[src/rtl/i2c_pkg.sv]
// Shared types and constants for the I2C register-access controller.
package i2c_pkg;

  localparam int         DEF_NUM_REGS = 256;
  localparam int         DEF_ADDR_W   = 8;
  localparam logic [7:0] NACK_FILL    = 8'hFF;

  // Access sequencer states.
  typedef enum logic [1:0] {
    ST_IDLE      = 2'd0,
    ST_WR_COMMIT = 2'd1,
    ST_RD_ISSUE  = 2'd2,
    ST_RD_WAIT   = 2'd3
  } state_e;

  // Whether the next written byte is the register pointer or register data.
  typedef enum logic {
    PH_PTR  = 1'b0,
    PH_DATA = 1'b1
  } phase_e;

endpackage

[src/rtl/i2c_reg_ptr.sv]
// Register pointer: loadable, optional increment that wraps at NUM_REGS-1,
// and a flag telling whether the pointer names an implemented register.
module i2c_reg_ptr
  import i2c_pkg::*;
#(
  parameter int NUM_REGS = DEF_NUM_REGS,
  parameter int ADDR_W   = DEF_ADDR_W
) (
  input  logic              clk_i,
  input  logic              rst_i,
  input  logic              load,
  input  logic [ADDR_W-1:0] load_val,
  input  logic              inc,
  output logic [ADDR_W-1:0] ptr,
  output logic              valid
);

  localparam logic [ADDR_W-1:0] LAST_ADDR = ADDR_W'(NUM_REGS - 1);
  localparam logic [ADDR_W:0]   NUM_REGS_W = (ADDR_W + 1)'(NUM_REGS);

  logic [ADDR_W-1:0] ptr_q;

  // Pointer register: load has priority over increment.
  always_ff @(posedge clk_i) begin
    // NOTE: sequential state uses <= so every flop samples pre-edge values.
    if (rst_i) begin
      ptr_q <= '0;
    end else if (load) begin
      ptr_q <= load_val;
    end else if (inc) begin
      ptr_q <= (ptr_q == LAST_ADDR) ? '0 : ptr_q + ADDR_W'(1);
    end
  end

  assign ptr   = ptr_q;
  assign valid = ({1'b0, ptr_q} < NUM_REGS_W);

endmodule

[src/rtl/i2c_reg_access_ctrl.sv]
// Turns the I2C slave's byte requests into register-bank reads and writes:
// first byte after address match sets the pointer, later bytes access reg[ptr].
module i2c_reg_access_ctrl
  import i2c_pkg::*;
#(
  parameter int NUM_REGS   = DEF_NUM_REGS,
  parameter int ADDR_W     = DEF_ADDR_W,
  parameter int RD_TIMEOUT = 15
) (
  input  logic              clk_i,
  input  logic              rst_i,
  input  logic              start_detected_i,
  input  logic              stop_detected_i,
  input  logic              addr_match_i,
  input  logic              rw_bit_i,
  input  logic              wr_req_i,
  input  logic              rd_req_i,
  input  logic [7:0]        i2c_rx_data_i,
  output logic [7:0]        i2c_tx_data_o,
  output logic              wr_allow_o,
  output logic              rd_allow_o,
  input  logic              auto_inc_i,
  output logic [ADDR_W-1:0] reg_addr_o,
  output logic [7:0]        reg_wdata_o,
  output logic              reg_we_o,
  output logic              reg_re_o,
  input  logic [7:0]        reg_rdata_i,
  input  logic              reg_rvalid_i,
  output logic [ADDR_W-1:0] ptr_o,
  output logic              err_o
);

  localparam int CNT_W = $clog2(RD_TIMEOUT + 1);

  state_e            state_q, state_d;
  phase_e            phase_q;
  logic              wr_req_q, rd_req_q;
  logic              bus_evt, wr_evt, rd_evt, rd_timeout;
  logic              ptr_load, ptr_inc, ptr_valid;
  logic [ADDR_W-1:0] ptr;
  logic [CNT_W-1:0]  wait_cnt_q;
  logic [7:0]        wdata_q, tx_data_q;
  logic              wr_allow_q, rd_allow_q, err_q;

  // START/STOP outrank request edges; an edge in the same cycle is lost.
  assign bus_evt    = start_detected_i | stop_detected_i;
  assign wr_evt     = wr_req_i & ~wr_req_q & addr_match_i & ~rw_bit_i & ~bus_evt;
  assign rd_evt     = rd_req_i & ~rd_req_q & addr_match_i &  rw_bit_i & ~bus_evt;
  assign rd_timeout = (wait_cnt_q == CNT_W'(RD_TIMEOUT - 1)) & ~reg_rvalid_i;

  assign ptr_load = (state_q == ST_IDLE) & wr_evt & (phase_q == PH_PTR);
  assign ptr_inc  = auto_inc_i & ~bus_evt &
                    ((state_q == ST_WR_COMMIT) |
                     ((state_q == ST_RD_WAIT) & reg_rvalid_i));

  i2c_reg_ptr #(
    .NUM_REGS (NUM_REGS),
    .ADDR_W   (ADDR_W)
  ) u_reg_ptr (
    .clk_i    (clk_i),
    .rst_i    (rst_i),
    .load     (ptr_load),
    .load_val (i2c_rx_data_i[ADDR_W-1:0]),
    .inc      (ptr_inc),
    .ptr      (ptr),
    .valid    (ptr_valid)
  );

  // Request level history for rising-edge detection.
  always_ff @(posedge clk_i) begin
    if (rst_i) begin
      wr_req_q <= 1'b0;
      rd_req_q <= 1'b0;
    end else begin
      wr_req_q <= wr_req_i;
      rd_req_q <= rd_req_i;
    end
  end

  // FSM state register.
  always_ff @(posedge clk_i) begin
    if (rst_i) state_q <= ST_IDLE;
    else       state_q <= state_d;
  end

  // FSM next-state logic.
  always_comb begin
    // NOTE: default assignment first so no path leaves state_d unassigned (no latch).
    state_d = state_q;
    if (bus_evt) begin
      state_d = ST_IDLE;
    end else begin
      unique case (state_q)
        ST_IDLE: begin
          if (wr_evt && (phase_q == PH_DATA) && ptr_valid) state_d = ST_WR_COMMIT;
          else if (rd_evt && ptr_valid)                    state_d = ST_RD_ISSUE;
        end
        ST_WR_COMMIT: state_d = ST_IDLE;
        ST_RD_ISSUE:  state_d = ST_RD_WAIT;
        ST_RD_WAIT:   if (reg_rvalid_i || rd_timeout) state_d = ST_IDLE;
        default:      state_d = ST_IDLE;
      endcase
    end
  end

  // FSM outputs: single-cycle strobes, suppressed by reset or bus events.
  always_comb begin
    reg_we_o    = 1'b0;
    reg_re_o    = 1'b0;
    reg_wdata_o = '0;
    reg_addr_o  = ptr;
    if (!rst_i && !bus_evt) begin
      unique case (state_q)
        ST_WR_COMMIT: begin
          reg_we_o    = 1'b1;
          reg_wdata_o = wdata_q;
        end
        ST_RD_ISSUE: reg_re_o = 1'b1;
        default: ;
      endcase
    end
  end

  // Phase, handshake, tx data, sticky error and read-wait counter.
  always_ff @(posedge clk_i) begin
    // NOTE: data registers are reset too, because every output must read 0 after reset.
    if (rst_i) begin
      phase_q    <= PH_PTR;
      wdata_q    <= '0;
      tx_data_q  <= '0;
      wr_allow_q <= 1'b0;
      rd_allow_q <= 1'b0;
      err_q      <= 1'b0;
      wait_cnt_q <= '0;
    end else if (bus_evt) begin
      phase_q    <= PH_PTR;
      rd_allow_q <= 1'b0;
    end else begin
      unique case (state_q)
        ST_IDLE: begin
          if (wr_evt) begin
            if (phase_q == PH_PTR) begin
              phase_q    <= PH_DATA;
              wr_allow_q <= 1'b1;
            end else if (ptr_valid) begin
              wdata_q    <= i2c_rx_data_i;
              wr_allow_q <= 1'b1;
            end else begin
              wr_allow_q <= 1'b0;
              err_q      <= 1'b1;
            end
          end else if (rd_evt) begin
            rd_allow_q <= 1'b0;
            if (!ptr_valid) begin
              tx_data_q <= NACK_FILL;
              err_q     <= 1'b1;
            end
          end
        end
        ST_RD_ISSUE: wait_cnt_q <= '0;
        ST_RD_WAIT: begin
          if (reg_rvalid_i) begin
            tx_data_q  <= reg_rdata_i;
            rd_allow_q <= 1'b1;
          end else if (rd_timeout) begin
            tx_data_q  <= NACK_FILL;
            rd_allow_q <= 1'b0;
            err_q      <= 1'b1;
          end else begin
            wait_cnt_q <= wait_cnt_q + CNT_W'(1);
          end
        end
        default: ;
      endcase
    end
  end

  assign i2c_tx_data_o = tx_data_q;
  assign wr_allow_o    = wr_allow_q;
  assign rd_allow_o    = rd_allow_q;
  assign err_o         = err_q;
  assign ptr_o         = ptr;

endmodule

[config.mk]
export PLATFORM = asap7
export DESIGN_NAME = i2c_reg_access_ctrl
export DESIGN_NICKNAME = d
export VERILOG_FILES = /design/src/rtl/i2c_pkg.sv /design/src/rtl/i2c_reg_ptr.sv /design/src/rtl/i2c_reg_access_ctrl.sv
export SDC_FILE = /design/constraint.sdc
export NUM_CORES = 1
export LEC_CHECK = 0
export ABC_CLOCK_PERIOD_IN_PS = 240
export BUFFER_PORTS_ARGS = -buffer_cell BUFx4_ASAP7_75t_R
export CELL_PAD_IN_SITES_DETAIL_PLACEMENT = 2
export CELL_PAD_IN_SITES_GLOBAL_PLACEMENT = 2
export CORE_AREA = 1 1 8.7 12.7
export CORNER = BC
export DETAILED_ROUTE_END_ITERATION = 8
export DIE_AREA = 0 0 9.7 13.7
export PLACE_DENSITY_LB_ADDON = 0.12
export SLEW_MARGIN = 0
export SYNTH_ARGS = -nofsm -noshare
export SYNTH_HDL_FRONTEND = slang
export SYNTH_SLANG_ARGS = --single-unit
[constraint.sdc]
# times in ps, capacitances in fF
create_clock -name clk_i -period 240 [get_ports clk_i]
set_input_delay 12 -clock clk_i [delete_from_list [all_inputs] [get_ports clk_i]]
set_output_delay 12 -clock clk_i [all_outputs]
set_load 0.5 [all_outputs]
==> impl_metrics.yaml, run 1 <==
worst_setup_path:
  rr_worst_depth: 5
  r2r_start: "wr_req_q"
  cp-startpoint: "state_q[1]"
  arrival_ps: 198
  r2r_end: "wdata_q[3]"
  cp-end-kind: "primary output"
  crit_type: "flop to primary output"
  cp_max_fo: 10
  required_ps: 228
  startpoint_type: "flop"
  rrSetupSlack_ps: 48
routing:
  via_per_inst: 5.792
  routed_wl_um: 695
  vias: 2172
  wl_per_cell_um: 1.853
  drt_iter0_drc: 19
  drc: 0
  drtPass1Iterations: 2
  antenna_left: 0
die:
  start_util_pct: 30.61
  num_rows: 43
  dieArea_um2: 132.9
  die_h_um: 13.70
  core_um2: 89.03
  die_w_um: 9.700
  io_pins: 63
cts:
  cts_post_setup_buffers_inserted: 0
  cts_hold_buf: 15
  cts_tree: "built"
  cts_max_level: 2
  root_buffer: "BUFx4"
  cts_buffers: 5
  post_cts_resized: 0
  clkLatencyLatePin_ps: 42
  clk_path_buf_depth: 2
  clk_pin_slew_ps: 17
  clkSinkCount: 36
synth:
  syn_nets: 249
  synth.distinct_cells: 27
  synth_warnings: 1
  ys_ff_latch: 36
  syn_avg_cell_area_um2: 0.1222
  synthCells: 223
  syn-cell-area_um2: 27.25
  seq_area_frac_synth_pct: 38.52
outcome:
  status: "complete, no violations"
global_routing:
  grt_max_degree: 28
  grt_pass1_wl_um: 1110
  grt_overflow: 0
  grt_usage_pct: 6.585
  grt_pass1_vias: 2303
placed_design:
  dpl.hpwl_um: 527.9
  gp_congestion: 0.5199
  numPortBuffers: 62
layout:
  drive_gt1_share_pct: 44.29
  num_antenna_cells: 0
  n_fill_cell: 583
  fin_nets: 314
  synthToLayoutAreaGrowth_pct: 33.71
power_and_ir_drop:
  power_density_nw_per_um2: 11900
  p_leak_nw: 23.40
  power_mw: 0.4336
  peakVddDrop_mv: 2.896
timing:
  relSlewSlack_pct: 61.38
  min_period_ps: 210.0
  clock.fmax_mhz: 4763
  whs_ps: 3.227
  setup_viol: 0
  report.final.slew_viol_count: 0
  clock_skew_ps: 1.870
  rsz0062_at_grt: "false"
  worstMarginPinSlew_ps: 123.6
  final_hold_viol_count: 0
  fin_crit_sh_pct: 87.49
  tns_ps: 0
worst_hold_path:
  hold_path_depth: 4
  hold_path_startpoint: "i2c_rx_data_i[0]"
  hold_end: "u_reg_ptr.ptr[0]"
  hold_path_class: "input pin to flop"
flow_run:
  max-cap-violations: 0
[cell usage after synthesis, drive strengths merged]
cell type  count  area (µm²)
AND2           8      0.6998
AND3           6      0.5249
AND4           3      0.3062
AND5           2      0.2333
AO21           8      0.6998
AO32           5      0.5832
AOI21          9       1.050
AOI211         2      0.3499
BUF           21       1.808
DFFHQN        36       10.50
INV           34       1.487
NAND2         17       1.487
NOR2          16       1.458
NOR3           1      0.1604
OA21           7      0.7144
OA211         20       2.333
OA33           1      0.1458
OR2            2      0.1750
OR3           17       1.487
OR4            2      0.2041
OR5            3      0.3499
XNOR2          3      0.4957
[sequential cells by signal, summed over array words and instances, names as in the netlist]
register / cells
wr_req_q: 1
rd_req_q: 1
wait_cnt_q: 4
u_reg_ptr.ptr: 8
wr_allow_o: 1
i2c_tx_data_o: 8
wdata_q: 8
err_o: 1
state_q: 2
phase_q: 1
rd_allow_o: 1
[cells by family after synthesis]
logic type | count (synthesis) | synth area share, %
AO/OA/AOI/OAI | 52 | 21.56
buffers and inverters | 55 | 12.09
XOR/XNOR | 3 | 1.819
AND/OR/NAND/NOR | 77 | 26.00
flip-flops | 36 | 38.52
[through the flow]
step	area (µm²)	cells	utilization (%)	setup WS, ps
final	36.44	375	40.93	30.03
after global routing	36.44	375	40.93	20.22
after CTS	36.44	375	40.93	27.96
after detailed placement	34.45	352	38.70	44.51
after global placement	34.45	352	38.70	46.91
after floorplan	27.25	223	-	62.68
[per-layer routing]
metal  vias up  track usage [%]  share of wire [%]  routed length, µm
M6           0                0                  0                  0
M4          40            2.216                4.9                 34
M5           0            3.005                4.9                 34
M7           -                0                  0                  0
M3          86            14.65                 54                376
M1         877                -                  -                  -
M2        1169            11.98                 36                250
[worst max-delay path by stage]
stage,end,slack (ps),depth (start not counted)
after CTS,reg_wdata_o[7],28,5
after floorplan,wdata_q[6],63,7
after detailed placement,wdata_q[3],45,5
after global routing,reg_wdata_o[5],20,5
after global placement,wdata_q[7],47,5
final,reg_wdata_o[5],30,5
[cell type report]
type | count | area, µm² | share of cell area, %
Clock inverter | 1 | 0.07290 | 0.2001
Tap cell | 86 | 2.508 | 6.883
Multi-Input combinational cell | 132 | 13.46 | 36.93
Timing Repair Buffer | 79 | 7.596 | 20.85
Inverter | 34 | 1.487 | 4.082
Sequential cell | 36 | 10.50 | 28.81
Clock buffer | 7 | 0.8165 | 2.241
[where the power goes]
| group | switching (mW) | total (mW) | internal [mW] |
|---|---|---|---|
| clock network | 0.0810 | 0.166 | 0.0854 |
| registers | 0.00128 | 0.228 | 0.227 |
| logic | 0.0168 | 0.0391 | 0.0222 |
[worst max-delay path, cell delays in order (launching register included)]
cell and delay [ps]:
DFFHQNx1 41, BUFx3 23, INVx1 10, OR3x1 46, NOR2x1 14, BUFx4 20
[placed cells by master, fill, tap and decap left out, types with 5 or more instances in the layout]
| master | Yosys | final |
|---|---|---|
| AO32x1 | 5 | 5 |
| OR3x1 | 17 | 17 |
| NOR2x1 | 15 | 15 |
| BUFx4 | 0 | 67 |
| OA211x2 | 20 | 20 |
| AO21x1 | 8 | 8 |
| AND2x2 | 8 | 8 |
| INVx1 | 34 | 34 |
| BUFx2 | 16 | 16 |
| AND3x1 | 6 | 6 |
| NAND2x1 | 17 | 17 |
| OA21x2 | 7 | 7 |
| DFFHQNx1 | 36 | 36 |
| AOI21x1 | 9 | 9 |
Note: power is estimated with default switching activity, not from simulation.
==> run 2: changes to the inputs <==
ABC_CLOCK_PERIOD_IN_PS = 200   (was 240)
BUFFER_PORTS_ARGS = -buffer_cell BUFx2_ASAP7_75t_R   (was -buffer_cell BUFx4_ASAP7_75t_R)
clock period = 200 ps   (was 240 ps; I/O delays follow)
==> impl_metrics.yaml, run 2 (synthesis results as in run 1) <==
outcome:
  status: "complete, no violations"
timing:
  relSlewSlack_pct: 82.58
  rsz0062_at_grt: "false"
  whs_ps: 1.262
  tns_ps: 0
  final_hold_viol_count: 0
  setup_viol: 0
  clock.fmax_mhz: 5200
  clock_skew_ps: 1.648
  report.final.slew_viol_count: 0
  fin_crit_sh_pct: 96.16
  min_period_ps: 192.3
  worstMarginPinSlew_ps: 55.73
power_and_ir_drop:
  power_density_nw_per_um2: 15510
  peakVddDrop_mv: 5.042
  p_leak_nw: 22.76
  power_mw: 0.5603
routing:
  wl_per_cell_um: 1.864
  drc: 0
  via_per_inst: 5.708
  drt_iter0_drc: 52
  routedLengthm2_um: 264
  routed-wl-m4_um: 31
  routed_wl_um: 727
  vias: 2226
  wl_m3_um: 394
  drtPass1Iterations: 3
  antenna_left: 0
  top_layer_used: "M5"
layout:
  drive_gt1_share_pct: 47.37
  fin_nets: 329
  synthToLayoutAreaGrowth_pct: 32.53
  layout_common_cells: "BUFx2, DFFHQNx1, INVx1"
  n_fill_cell: 596
  final_util_pct: 40.57
  num_antenna_cells: 0
  register_area_um2: 10.50
  final_common_cell: "BUFx2"
  multiInputGateArea_um2: 13.47
die:
  num_rows: 43
  start_util_pct: 30.61
  dieArea_um2: 132.9
  die_h_um: 13.70
  core_um2: 89.03
  io_pins: 63
  die_w_um: 9.700
worst_setup_path:
  worst_path_max_delay_cell: "DFFHQNx1"
  crit_chain: "BUFx3 > OR3x2 > NOR2x1 > BUFx2"
  cp_max_fo: 9
  cp_top_family: "simple AND/OR/NAND/NOR gates"
  startpoint_type: "flop"
  required_ps: 190
  crit_type: "flop to primary output"
  cp_num_buf_inv: 2
  cp-end-kind: "primary output"
  arrival_ps: 182
  cpPeakStageDelay_ps: 46
cts:
  clkLatencyLatePin_ps: 42
  root_buffer: "BUFx4"
  cts_max_level: 2
  cts_tree: "built"
  clk_path_buf_depth: 2
  clkSinkCount: 36
  cts_buffers: 5
  clk_pin_slew_ps: 17
global_routing:
  grt_max_degree: 17
  grt_usage_pct: 6.903
  grt_overflow: 0
  grt_pass1_wl_um: 1161
  grt_pass1_vias: 2331
placed_design:
  numPortBuffers: 62
  gp_congestion: 0.5185
  dpl.hpwl_um: 546
worst_hold_path:
  hold_path_class: "input pin to flop"
flow_run:
  max-cap-violations: 0
[run 2: power by group]
group          internal (mW)  switching [mW]
registers              0.272         0.00137
clock network          0.145          0.0979
logic                 0.0226          0.0216
[run 2: timing repair]
item / CTS / global route
setup buffers: 0 / 0
endpoints found under the hold margin: 19 / 3
hold buffers: 18 / 3
gates resized for setup: 1 / 0
setup endpoints to repair: 9 / 0
[run 2: layout make-up]
class                      instances  share of cell area, %
inverter                          34                  4.118
sequential                        36                  29.07
timing repair buffer              94                  19.42
clock buffer                       8                  3.149
multi-input combinational        132                  37.30
tap                               86                  6.944
[run 2: metrics by stage]
stage               worst slack [ps]  area (µm²)  cells
floorplan                      22.68       27.25    223
global route                  0.6587       36.11    390
finish                         7.680       36.11    390
CTS                            7.231       35.90    387
detailed placement             18.57       33.43    361
global placement               19.75       33.43    361
[run 2: final timing paths]
path                                        from  slack, ps               end  cells after the start
worst min-delay path            start_detected_i          1           phase_q                      3
worst max-delay path                  state_q[0]          8    reg_wdata_o[0]                      4
worst min register to register        wr_allow_o         37        wr_allow_o                      1
worst max register to register  u_reg_ptr.ptr[0]         24  u_reg_ptr.ptr[7]                      5
[run 2: worst reg2reg max path, delay by kind of cell (launching register included)]
family                 cells  stage delay, ps
AND/OR/NAND/NOR            2              70
flip-flops                 1              49
AO/OA/AOI/OAI              1              20
XOR/XNOR                   1              17
buffers and inverters      1              13
[run 2: metal layers]
layer  global-route usage, %  up-vias
M7                         0        -
M6                         0        0
M5                     3.220        0
M4                     1.856       42
M3                     15.62       93
M2                     12.60     1184
M1                         -      907
==> run 3: changes to the inputs <==
ABC_CLOCK_PERIOD_IN_PS = 160   (was 200)
CAP_MARGIN = 20   (was default)
CORE_AREA = 1 1 9.1 13.2   (was 1 1 8.7 12.7)
DIE_AREA = 0 0 10.1 14.2   (was 0 0 9.7 13.7)
PLACE_DENSITY_LB_ADDON = 0.05   (was 0.12)
clock period = 160 ps   (was 200 ps; I/O delays follow)
==> impl_metrics.yaml, run 3 (synthesis results as in run 1) <==
timing:
  fin_crit_sh_pct: 112.8
  clock.fmax_mhz: 5540
  relSlewSlack_pct: 87.53
  setup_viol: 37
  clock_skew_ps: 2.245
  whs_ps: 1.297
  worst_slack_ps: -20.52
  worstMarginPinSlew_ps: 39.92
  rsz0062_at_grt: "true"
  min_period_ps: 180.5
  report.final.slew_viol_count: 0
  final_hold_viol_count: 0
cts:
  clk_path_buf_depth: 2
  clkSinkCount: 36
  clkLatencyLatePin_ps: 42
  cts_tree: "built"
  cts_buffers: 5
  root_buffer: "BUFx4"
  clk_pin_slew_ps: 18
  cts_max_level: 2
layout:
  synthToLayoutAreaGrowth_pct: 48.69
  finalNonFillerCells: 428
  drive_gt1_share_pct: 55.29
  final_common_cell: "BUFx2"
  num_antenna_cells: 0
  finish.instance_area_um2: 40.52
  layout_common_cells: "BUFx2, BUFx3, DFFHQNx1"
  fin_nets: 365
  n_fill_cell: 663
die:
  core_um2: 95.59
  die_w_um: 10.10
  die_h_um: 14.20
  num_rows: 44
  io_pins: 63
  start_util_pct: 28.51
  dieArea_um2: 143.4
routing:
  wl_per_cell_um: 1.857
  wl_m3_um: 429
  via_per_inst: 5.589
  routed_wl_um: 795
  drt_iter0_drc: 39
  routed-wl-m4_um: 45
  drc: 0
  routedLengthm2_um: 289
  drtPass1Iterations: 2
  antenna_left: 0
  vias: 2392
global_routing:
  grt_pass1_wl_um: 1224
  grt_usage_pct: 6.916
  grt_pass1_vias: 2485
  grt_max_degree: 18
  grt_overflow: 0
outcome:
  status: "finished, violations left"
  violations: "setup timing"
placed_design:
  dpl.hpwl_um: 598.3
  gp_congestion: 0.5117
  post-place-cells: 385
  post_dp_cell_area_um2: 35.59
  place_ws_ps: -8.777
  numPortBuffers: 62
worst_hold_path:
  hold_path_class: "input pin to flop"
power_and_ir_drop:
  p_comb_share_pct: 9.0
  switching_share_pct: 22.11
  power_density_nw_per_um2: 18360
  p_clk_share_pct: 45.2
  p_leak_nw: 28.80
  p_switching_mw: 0.1644
  peakVddDrop_mv: 7.080
  power_mw: 0.7437
  p_int_mw: 0.5793
  power_frac_seq_pct: 45.9
worst_setup_path:
  rrSetupSlack_ps: -15
  cp-end-kind: "primary output"
  arrival_ps: 173
  startpoint_type: "flop"
  required_ps: 152
  cp_max_fo: 4
  crit_type: "flop to primary output"
flow_run:
  max-cap-violations: 0
run 3: timing repair:
action,CTS,global route
pin swaps,12,5
setup endpoints to repair,30,38
hold buffers,24,2
hold endpoints to repair,20,2
setup buffers,5,2
gates cloned,0,2
resized for setup,12,13
run 3: area by class of cell:
cell class	count	area, µm²	area share, %
inverters	34	1.531	3.778
clock inverters	1	0.07290	0.1799
clock buffers	7	1.181	2.915
well taps	88	2.566	6.333
repair buffers	129	10.54	26.02
multi-input cells	133	14.13	34.87
flip-flops and latches	36	10.50	25.91
run 3: worst paths after layout:
path	end	startpoint	depth (start not counted)
worst max-delay path	reg_wdata_o[1]	state_q[1]	6
worst min-delay path	i2c_tx_data_o[7]	reg_rdata_i[7]	3
worst max register to register	u_reg_ptr.ptr[0]	state_q[1]	7
worst min register to register	wr_allow_o	wr_allow_o	1
run 3: power groups by stage:
stage	registers (mW)	clock network, mW	logic [mW]
after floorplan	0.355	0	0.0209
after global placement	0.354	0	0.0519
after detailed placement	0.354	0	0.0520
after CTS	0.341	0.340	0.0663
after global routing	0.341	0.350	0.0702
final	0.341	0.336	0.0667
run 3: worst max-delay path, stage by stage, from the launching register on:
cell	delay, ps
DFFHQNx1	43
BUFx6f	16
INVx3	5
OR3x1	25
BUFx3	20
NOR2x1	8
BUFx3	13
run 3: routing by layer:
metal / GRT usage (%) / part of all wire [%] / up-vias
M6: 0 / 0 / 0
M4: 2.192 / 5.7 / 33
M2: 13.18 / 36 / 1283
M7: 0 / 0 / -
M3: 15.43 / 54 / 96
M5: 2.474 / 3.9 / 0
M1: - / - / 980
run 3: through the flow:
| stage | util [%] | TNS, ps |
|---|---|---|
| 2_1_floorplan | - | -33.78 |
| 3_3_place_gp | 37.23 | -134.4 |
| 3_5_place_dp | 37.23 | -150.3 |
| 4_1_cts | 41.53 | -360.3 |
| 5_1_grt | 42.39 | -614.7 |
| 6_report | 42.39 | -390.1 |
